<file path="config.mk">
export PLATFORM = asap7
export DESIGN_NAME = ahb_mtx_dec_param
export DESIGN_NICKNAME = d
export VERILOG_FILES = /design/src/rtl/ahb_mtx_dec_param.sv
export SDC_FILE = /design/constraint.sdc
export NUM_CORES = 1
export LEC_CHECK = 0
export ABC_AREA = 1
export BUFFER_PORTS_ARGS = -buffer_cell BUFx2_ASAP7_75t_R
export CORE_ASPECT_RATIO = 1.4
export CORE_UTILIZATION = 47
export CORNER = TC
export CTS_BUF_LIST = BUFx4_ASAP7_75t_R
export DETAILED_ROUTE_END_ITERATION = 6
export HOLD_SLACK_MARGIN = 12.0
export PLACE_DENSITY = 0.9
export SYNTH_ARGS = -nofsm -noshare
export SYNTH_HDL_FRONTEND = slang
export SYNTH_SLANG_ARGS = --single-unit
</file>
<file path="constraint.sdc">
# times in ps, capacitances in fF
create_clock -name HCLK -period 510 [get_ports HCLK]
set_clock_uncertainty 5 [all_clocks]
set_input_delay 25.5 -clock HCLK [delete_from_list [all_inputs] [get_ports HCLK]]
set_output_delay 25.5 -clock HCLK [all_outputs]
set_load 1 [all_outputs]
</file>
<file path="src/rtl/ahb_mtx_dec_param.sv">
// ahb_mtx_dec_param: AHB bus-matrix input-port decoder. Routes one input stage to NUM_PORTS
// output stages via base/mask regions with a boot-remap alias. Unmapped accesses go to an
// integrated two-cycle ERROR default slave, and a sticky error log records them.
// Latency: sel_out/active_dec are combinational; the data-phase mux follows the selected port.
// The default slave ERROR response takes two cycles (wait, then ready).
// Backpressure: HREADYS qualifies the data-phase port register and the default-slave FSM.
// Ports: HCLK/HRESETn; address phase (HREADYS, sel_dec, decode_addr_dec, trans_dec, remap);
// output-stage returns (*_dec); sel_out/active_dec; HREADYOUTS/HRESPS/HRDATAS/HRUSERS;
// error log (err_clr in, err_valid/err_addr/err_count out).
module ahb_mtx_dec_param #(
    parameter int                      NUM_PORTS   = 4,
    parameter int                      RUSER_W     = 32,
    parameter logic [NUM_PORTS*22-1:0] REGION_BASE = {NUM_PORTS{22'h0}},
    parameter logic [NUM_PORTS*22-1:0] REGION_MASK = {NUM_PORTS{22'h0}},
    parameter int                      REMAP_PORT  = 1
) (
    input  logic                         HCLK,
    input  logic                         HRESETn,
    input  logic                         HREADYS,
    input  logic                         sel_dec,
    input  logic [21:0]                  decode_addr_dec,
    input  logic [1:0]                   trans_dec,
    input  logic                         remap,
    input  logic                         err_clr,
    input  logic [NUM_PORTS-1:0]         active_dec_in,
    input  logic [NUM_PORTS-1:0]         readyout_dec,
    input  logic [2*NUM_PORTS-1:0]       resp_dec,
    input  logic [32*NUM_PORTS-1:0]      rdata_dec,
    input  logic [RUSER_W*NUM_PORTS-1:0] ruser_dec,
    output logic [NUM_PORTS-1:0]         sel_out,
    output logic                         active_dec,
    output logic                         HREADYOUTS,
    output logic [1:0]                   HRESPS,
    output logic [31:0]                  HRDATAS,
    output logic [RUSER_W-1:0]           HRUSERS,
    output logic                         err_valid,
    output logic [21:0]                  err_addr,
    output logic [15:0]                  err_count
);

    // Port index space includes the default slave at index NUM_PORTS.
    localparam int            PW  = $clog2(NUM_PORTS + 1);
    localparam logic [PW-1:0] DFT = PW'(NUM_PORTS);

    typedef enum logic [1:0] {
        ST_IDLE = 2'd0,
        ST_ERR1 = 2'd1,
        ST_ERR2 = 2'd2
    } state_t;

    state_t        state, state_nxt;
    logic [PW-1:0] dec_port;
    logic [PW-1:0] addr_port;
    logic [PW-1:0] data_port;
    logic          found;
    logic          sel_dft;
    logic          err_start;
    logic          err_event;
    logic          dft_ready;
    logic [1:0]    dft_resp;

    // Region decode: first (lowest-index) enabled region that matches wins.
    always_comb begin
        dec_port = DFT;
        found    = 1'b0;
        for (int i = 0; i < NUM_PORTS; i++) begin
            if (!found && (REGION_MASK[i*22 +: 22] != 22'h0) &&
                ((decode_addr_dec & REGION_MASK[i*22 +: 22]) ==
                 (REGION_BASE[i*22 +: 22] & REGION_MASK[i*22 +: 22]))) begin
                found    = 1'b1;
                dec_port = PW'(i);
            end
        end
        // Boot alias: region 0 is served by the remap port while remap is set.
        if (remap && found && (dec_port == '0)) begin
            dec_port = PW'(REMAP_PORT);
        end
    end

    // IDLE transfers keep the current data-phase port so selects stay steady.
    assign addr_port = (trans_dec == 2'b00) ? data_port : dec_port;
    assign sel_dft   = sel_dec && (addr_port == DFT);

    always_comb begin
        sel_out    = '0;
        active_dec = 1'b1;
        for (int i = 0; i < NUM_PORTS; i++) begin
            if (addr_port == PW'(i)) begin
                sel_out[i] = sel_dec;
                active_dec = active_dec_in[i];
            end
        end
    end

    always_ff @(posedge HCLK or negedge HRESETn) begin
        if (!HRESETn) begin
            data_port <= '0;
        end else if (HREADYS) begin
            data_port <= addr_port;
        end
    end

    // Data-phase return mux; the default slave drives zero data.
    always_comb begin
        HREADYOUTS = dft_ready;
        HRESPS     = dft_resp;
        HRDATAS    = 32'h0;
        HRUSERS    = '0;
        for (int i = 0; i < NUM_PORTS; i++) begin
            if (data_port == PW'(i)) begin
                HREADYOUTS = readyout_dec[i];
                HRESPS     = resp_dec[i*2 +: 2];
                HRDATAS    = rdata_dec[i*32 +: 32];
                HRUSERS    = ruser_dec[i*RUSER_W +: RUSER_W];
            end
        end
    end

    // Default slave: NONSEQ/SEQ to an unmapped address gets a two-cycle ERROR.
    assign err_start = HREADYS && sel_dft && trans_dec[1];

    always_ff @(posedge HCLK or negedge HRESETn) begin
        if (!HRESETn) begin
            state <= ST_IDLE;
        end else begin
            state <= state_nxt;
        end
    end

    // Ready/resp decode straight from the state register, so they are registered.
    always_comb begin
        state_nxt = ST_IDLE;
        dft_ready = 1'b1;
        dft_resp  = 2'b00;
        case (state)
            ST_IDLE: begin
                if (err_start) state_nxt = ST_ERR1;
            end
            ST_ERR1: begin
                dft_ready = 1'b0;
                dft_resp  = 2'b01;
                state_nxt = ST_ERR2;
            end
            ST_ERR2: begin
                dft_resp = 2'b01;
                if (err_start) state_nxt = ST_ERR1;
            end
            default: state_nxt = ST_IDLE;
        endcase
    end

    assign err_event = (state_nxt == ST_ERR1) && (state != ST_ERR1);

    // Sticky log: first address kept, count saturates; clear beats a same-cycle event.
    always_ff @(posedge HCLK or negedge HRESETn) begin
        if (!HRESETn) begin
            err_valid <= 1'b0;
            err_addr  <= 22'h0;
            err_count <= 16'h0;
        end else if (err_clr) begin
            err_valid <= 1'b0;
            err_addr  <= 22'h0;
            err_count <= 16'h0;
        end else if (err_event) begin
            if (err_count != 16'hFFFF) begin
                err_count <= err_count + 16'h1;
            end
            if (!err_valid) begin
                err_valid <= 1'b1;
                err_addr  <= decode_addr_dec;
            end
        end
    end

endmodule
</file>
==> flow_summary.toml, run 1 <==
[routing]
routed_wl_mm = 2.96
detail_route.wl_per_cell_um = 2.51
routed_via_density = 6.96
drt-pass1-iter-count = 4
dr.first_iter.drc_count = 252
via_count = 8202
ant_nets = 0
route.detailed.drc = 0

[sta]
fin_crit_sh_pct = 88.7
slew_headroom_pct = 35.1
tns_ps = 0
fin_ws_ps = 57.4
slew_violations = 0
max_slew.worst_pin.slew_ps = 208
layout_min_cycle_time_ps = 453
finalSetupViolCount = 0
clock.fmax_ghz = 2.21
hold_violations = 0
rsz0062_at_grt = "false"

[synthesis]
synth_area_leaders = "DFFASRHQNx1 (25%), AND3x1 (16%), AO22x1 (13%)"
syn_area_um2 = 67.8
syn_area_per_cell_um2 = 0.112
syn_inst = 603
synth_most_common_cell = "AND3x1"
ys_ff_latch = 44
synth_top_cell_by_area = "DFFASRHQNx1"
async_flop_share_pct = 100
ys_warn_count = 1
synth_cell_types = 29
seq_area_frac_synth_pct = 24.6
synth_top_area_share_pct = 24.6
synth_flop_cell = "DFFASRHQNx1"
synthTopCellsByCount = "AND3x1 (122), OR3x1 (68), AO22x1 (66)"

[pwr]
p_int_uw = 134
switching_power_uw = 78.4
total_power_uw = 213
power_density_nw_per_um2 = 2040
seqPwrFrac_pct = 34.5
p_leak_uw = 0.0997
pwr-share-comb_pct = 38.5
p_clk_share_pct = 27.1
ir_drop_mv = 1.29
power.share.switching_pct = 36.9

[setup_path]
cp_max_fo = 65
endpoint_kind = "primary output"
crit_arrival_ps = 422
critPathKind = "reg -> out"
start_kind = "flop"
crit_required_ps = 480

[floorplanning]
initial_utilization_pct = 47.8
die_x_um = 12.1
core_um2 = 142
rows = 52
die_area_um2 = 197
die_h_um = 16.2
io_pins = 413

[worst_hold_path]
hold_path_class = "in -> async"

[finish]
n_antenna_cell = 0
drive_above_1_share_pct = 49.0
syn_to_final_growth_pct = 53.6
nets = 1376
stdcell_count = 1179
nFillCells = 715

[global_routing]
grt_max_degree = 103
grt_pass1_vias = 7643
grt_pass1_wl_mm = 4.19
track_usage_pct = 16.7
overflow = 0

[place]
io_buffers = 411
gp_congestion = 0.592
pre_cts_slack_ps = 131
dp.cells = 1120
hpwl_mm = 2.19

[status]
status = "completed"

[clock_tree]
cts_buffers = 5
root_buffer = "BUFx4"
clockBufferDepth = 2
cts.sinks = 44
cts.htree.levels = 2
clock_latency_ps = 59
ctsResizeCount = 0
clk_pin_slew_worst_paths_ps = 29
cts_tree = "done"

[flow_run]
cap_violations = 0
==> state kept, by name (all words and copies together), names as in the netlist <==
name and flops:
data_port 3, err_addr 22, err_count 16, err_valid 1, state 2
==> layout make-up <==
class | instances | area (um2) | area share [%]
tie cells | 44 | 1.92 | 1.85
clock inverters | 3 | 0.233 | 0.224
flip-flops and latches | 44 | 16.7 | 16.0
repair buffers | 469 | 34.5 | 33.1
multi-input cells | 453 | 44.7 | 42.9
inverters | 57 | 2.55 | 2.45
clock buffers | 5 | 0.510 | 0.490
well taps | 104 | 3.03 | 2.91
==> cell families after synthesis <==
family,count (synthesis),share of synthesized area [%]
AOI/OAI and AO/OA,131,22.6
xor gates and xnor gates,6,1.42
buffers and inverters,105,9.36
DFF,44,24.6
other,1,0.0645
and+or+nand+nor,316,42.0
==> critical path, cell delays in order, from the launching register on <==
cell and delay (ps):
DFFASRHQNx1 128, NOR2x1 49, BUFx3 61, AO22x1 51, OR3x1 31, BUFx2 23
==> routing by layer <==
| metal | global-route usage [%] | up-vias | wire, um |
|---|---|---|---|
| M5 | 7.72 | 2 | 257 |
| M2 | 33.2 | 4020 | 804 |
| M7 | 0 | - | 0 |
| M3 | 32.0 | 915 | 1320 |
| M1 | - | 2999 | - |
| M6 | 0 | 0 | 2 |
| M4 | 9.76 | 266 | 584 |
==> power groups by stage <==
stage          clock, uW  combinational (uW)  sequential (uW)
3_5_place_dp           0                72.6             74.8
6_report            57.6                81.8             73.3
4_1_cts             55.8                78.8             72.8
2_1_floorplan          0                25.6             74.2
3_3_place_gp           0                71.8             74.7
5_1_grt             59.9                84.6             73.4
==> final timing paths <==
kind                                     startpoint                        end  slack [ps]  depth (start not counted)
setup / recovery           data_port[0]$_DFFE_PN0P_                HRDATAS[21]          57                          5
hold / removal                              HRESETn    err_addr[9]$_DFFE_PN0P_           6                          2
setup reg to reg           err_count[4]$_DFFE_PN0P_   err_count[6]$_DFFE_PN0P_         133                          8
hold reg to reg                  state[1]$_DFF_PN0_         state[1]$_DFF_PN0_          67                          1
max in group asynchronous                   HRESETn  err_count[13]$_DFFE_PN0P_         442                          2
min in group HCLK                decode_addr_dec[6]    err_addr[6]$_DFFE_PN0P_          13                          4
==> cells in the final DEF (no fill, tap or decap), types with 18 or more instances in the layout <==
master	count
NAND2x1	35
NOR2x1	51
DFFASRHQNx1	44
OAI21x1	18
AND3x1	122
AO21x1	33
BUFx2	462
AO22x1	66
AND2x2	26
TIEHIx1	44
OR3x1	68
INVx1	54
==> through the flow <==
stage / hold slack [ps] / instance area [um2] / util, %
global placement: 45.0 / 99.6 / 70.3
floorplan: -0.663 / 69.6 / -
finish: 6.25 / 104 / 73.4
global route: 12.0 / 104 / 73.4
CTS: 12.1 / 104 / 73.2
detailed placement: 45.4 / 99.6 / 70.3
==> timing repair <==
action                                  CTS  global route
hold buffers                             47             4
endpoints found under the setup margin    0             0
setup buffers                             0             0
hold endpoints to repair                 74             4
(Power assumes the default switching activity.)
==> inputs of run 2 (changes only) <==
- CORE_UTILIZATION: 47 -> 36
- PLACE_DENSITY: 0.9 -> 0.72
==> flow_summary.toml, run 2 (synthesized netlist as in run 1, its figures left out) <==
[clock_tree]
cts.sinks = 44
clock_latency_ps = 60
clockBufferDepth = 2
root_buffer = "BUFx4"
clk_pin_slew_worst_paths_ps = 28
cts_buffers = 5
cts.htree.levels = 2
post_cts.repair.setup_buffers = 0
cts_tree = "done"
hold_buffers = 68
ctsResizeCount = 0

[place]
gp_congestion = 0.665
placed_cell_area_um2 = 100
hpwl_mm = 2.22
pre_cts_slack_ps = 150
io_buffers = 411

[finish]
syn_to_final_growth_pct = 56.2
top_regs = "err_addr (22), err_count (16), data_port (3)"
layout.area.seq_um2 = 16.7
multi_input_comb_area_um2 = 44.7
final_common_cell = "BUFx2"
drive_above_1_share_pct = 50.0
n_antenna_cell = 0
nFillCells = 1086
nets = 1396
final_cell_mix = "BUFx2 (480), AND3x1 (122), OR3x1 (68)"
final_cell_area_um2 = 106
largest_register_ffs = 22
largest_register = "err_addr"

[routing]
drt-pass1-iter-count = 4
routed_wl_mm = 2.79
route.detailed.drc = 0
via_count = 8024
wl_m3_mm = 1.20
dr.first_iter.drc_count = 123
dr_wl_m4_um = 529
detail_route.wl_per_cell_um = 2.30
routed_via_density = 6.62
wl_m2_um = 832
ant_nets = 0

[floorplanning]
die_area_um2 = 248
die_x_um = 13.6
rows = 59
io_pins = 413
die_h_um = 18.2
initial_utilization_pct = 36.8
core_um2 = 184

[sta]
fin_ws_ps = 74.1
slew_violations = 0
layout_min_cycle_time_ps = 436
hold_violations = 0
rsz0062_at_grt = "false"
slew_headroom_pct = 35.5
fin_crit_sh_pct = 85.5
finalSetupViolCount = 0
clock.fmax_ghz = 2.29
max_slew.worst_pin.slew_ps = 206
tns_ps = 0

[setup_path]
start_kind = "flop"
crit_arrival_ps = 405
crit_required_ps = 480
cp_max_fo = 68
worst_r2r_path_depth = 8
endpoint_kind = "primary output"
critPathKind = "reg -> out"

[global_routing]
track_usage_pct = 13.0
grt_pass1_wl_mm = 3.99
grt_max_degree = 91
grt_pass1_vias = 7383
overflow = 0

[worst_hold_path]
hold_path_class = "in -> async"

[flow_run]
cap_violations = 0

[pwr]
power_density_nw_per_um2 = 1990
total_power_uw = 210
p_leak_uw = 0.102
ir_drop_mv = 0.962

[status]
status = "completed"
==> run 2: critical path, stage by stage (launching register included) <==
cell and delay, ps:
DFFASRHQNx1 74, BUFx3 54, NOR2x1 26, BUFx3 53
NAND2x1 41, OA22x2 29, AO21x1 18, BUFx2 19
==> run 2: through the flow <==
step                hold slack [ps]  cells  util, %
floorplan                    -0.663    646        -
global placement               45.0   1136     54.4
detailed placement             45.2   1136     54.4
CTS                            12.8   1212     57.5
global route                   12.1   1213     57.5
finish                         4.87   1213     57.5
==> run 2: path summary, 6_finish.rpt <==
kind | startpoint | to | slack, ps
min in group HCLK | decode_addr_dec[0] | err_addr[0]$_DFFE_PN0P_ | 15
max | data_port[0]$_DFFE_PN0P_ | active_dec | 74
min reg2reg | err_count[4]$_DFFE_PN0P_ | err_count[4]$_DFFE_PN0P_ | 62
max reg2reg | err_count[4]$_DFFE_PN0P_ | err_count[0]$_DFFE_PN0P_ | 169
max in group asynchronous | HRESETn | err_addr[18]$_DFFE_PN0P_ | 445
min | HRESETn | err_addr[4]$_DFFE_PN0P_ | 5
==> run 2: power by group <==
| group | total [uW] | switching, uW | leakage, uW | internal (uW) |
|---|---|---|---|---|
| Combinational | 80.7 | 33.1 | 0.0945 | 47.5 |
| Sequential | 72.7 | 5.42 | 0.00649 | 67.3 |
| Clock | 56.9 | 36.5 | 0.000853 | 20.4 |
==> run 2: layer usage <==
metal  up-vias  global-route usage (%)  share of wire, %
M1        3039                       -                 -
M2        3998                    25.6                30
M3         764                    24.9                43
M4         223                    7.97                19
M5           0                    5.62               8.3
M6           0                       0                 0
M7           -                       0                 0
==> run 2: layout make-up <==
class	instances	share of cell area, %
clock buffer	5	0.482
clock inverter	3	0.220
inverter	57	2.41
multi-input combinational	453	42.2
sequential	44	15.8
tap	118	3.25
tie	44	1.82
timing repair buffer	489	33.8
==> inputs of run 3 (changes only) <==
- PLACE_DENSITY: 0.72 -> unset
- PLACE_DENSITY_LB_ADDON: unset -> 0.05
- RECOVER_POWER: unset -> 100
==> flow_summary.toml, run 3 (synthesized netlist as in run 1, its figures left out) <==
[finish]
n_antenna_cell = 0
final_cell_area_um2 = 105
drive_above_1_share_pct = 49.0
syn_to_final_growth_pct = 54.8
nets = 1386
nFillCells = 1119
top_regs = "err_addr (22), err_count (16), data_port (3)"
largest_register = "err_addr"
final_common_cell = "BUFx2"
final_cell_mix = "BUFx2 (474), AND3x1 (122), OR3x1 (68)"
stdcell_count = 1203
largest_register_ffs = 22

[sta]
layout_min_cycle_time_ps = 456
slew_violations = 0
timing.hold.ws_ps = 15.2
hold_violations = 0
fin_ws_ps = 53.7
slew_headroom_pct = 21.0
finalSetupViolCount = 0
clock.fmax_ghz = 2.19
tns_ps = 0
rsz0062_at_grt = "false"
max_slew.worst_pin.slew_ps = 253
fin_crit_sh_pct = 89.5

[clock_tree]
root_buffer = "BUFx4"
post_cts.repair.setup_buffers = 0
clock_latency_ps = 58
cts_tree = "done"
cts.htree.levels = 2
hold_buffers = 53
cts.sinks = 44
ctsResizeCount = 0
clockBufferDepth = 2
cts_buffers = 5
clk_pin_slew_worst_paths_ps = 25

[pwr]
power_density_nw_per_um2 = 1950
p_leak_uw = 0.100
ir_drop_mv = 1.05

[setup_path]
reg2reg_setup_slack_ps = 119
worstReg2RegStart = "err_count[0]$_DFFE_PN0P_"
critPathKind = "reg -> out"
critPathSlowestCell = "DFFASRHQNx1"
worst_r2r_path_depth = 8
critical_path.top_delay_family = "simple AND/OR/NAND/NOR gates"
cp_max_fo = 65
endpoint_kind = "primary output"
start_kind = "flop"
reg2reg_to = "err_count[7]$_DFFE_PN0P_"
crit_chain = "NAND2x1, NOR2x1, BUFx2, NAND2x1, OA22x2, AO21x1, BUFx2"
path_buf_inv = 2
crit_arrival_ps = 426
critPathMaxStageDelay_ps = 80
crit_required_ps = 480

[worst_hold_path]
hold_path_end = "err_addr[10]$_DFFE_PN0P_"
hold_path_class = "in -> reg"
hold_start = "decode_addr_dec[10]"
hold_depth = 4

[floorplanning]
rows = 59
die_area_um2 = 248
die_x_um = 13.6
io_pins = 413
initial_utilization_pct = 36.8
core_um2 = 184
die_h_um = 18.2

[routing]
routed_wl_mm = 2.78
dr.first_iter.drc_count = 151
via_count = 7863
drt-pass1-iter-count = 4
routed_via_density = 6.54
ant_nets = 0
detail_route.wl_per_cell_um = 2.31
route.detailed.drc = 0

[global_routing]
grt_pass1_vias = 7191
grt-busiest-layer = "M2"
grt_use_m2_pct = 25.0
grt_max_degree = 69
grt_pass1_wl_mm = 3.94
overflow = 0
m3_usage_pct = 24.6
track_usage_pct = 12.9
m4_usage_pct = 6.55

[place]
hpwl_mm = 2.25
gp_congestion = 0.661
io_buffers = 411
pre_cts_slack_ps = 165
placed_cell_area_um2 = 100
dp.cells = 1137

[flow_run]
cap_violations = 0

[status]
status = "completed"
## run 3: cell types whose count changed in the layout (fill, tap and decap cells not counted), sizes merged
cell,before,now
BUF,494,484
## run 3: cell type report
cell class / instances / area (um2) / area share (%)
tie cells: 44 / 1.92 / 1.83
flip-flops and latches: 44 / 16.7 / 15.9
well taps: 118 / 3.44 / 3.28
inverters: 57 / 2.52 / 2.40
repair buffers: 479 / 35.1 / 33.5
clock buffers: 5 / 0.510 / 0.487
clock inverters: 3 / 0.175 / 0.167
multi-input cells: 453 / 44.5 / 42.5
## run 3: worst register-to-register path: stages, from the launching register on
cell	delay (ps)
DFFASRHQNx1	80
NOR2x1	39
NAND2x1	49
NOR2x1	42
NAND2x1	22
OAI21x1	34
BUFx2	62
NAND2x1	36
OAI21x1	14
## run 3: per-stage QoR
| stage | utilization [%] | power, uW |
|---|---|---|
| finish | 57.0 | 204 |
| floorplan | - | 99.8 |
| detailed placement | 54.5 | 148 |
| global placement | 54.5 | 147 |
| global route | 57.0 | 213 |
| CTS | 56.9 | 206 |
## run 3: report_power, final
part	switching, uW	total, uW	internal (uW)
Clock	32.8	52.1	19.3
Sequential	4.93	72.3	67.4
Combinational	32.8	79.6	46.8
## run 3: worst max path at each step
stage	startpoint	to	slack (ps)	cells after the start
6_report	data_port[2]$_DFFE_PN0P_	active_dec	54	7
5_1_grt	data_port[2]$_DFFE_PN0P_	active_dec	32	7
4_1_cts	data_port[2]$_DFFE_PN0P_	active_dec	98	7
3_5_place_dp	data_port[2]$_DFFE_PN0P_	active_dec	165	7
3_3_place_gp	data_port[2]$_DFFE_PN0P_	active_dec	167	7
2_1_floorplan	data_port[2]$_DFFE_PN0P_	HRDATAS[30]	225	6
## run 3: layer usage
metal,wire length (um),vias up
M7,0,-
M6,4,0
M5,312,10
M4,464,258
M3,1190,744
M2,809,3832
M1,-,3019
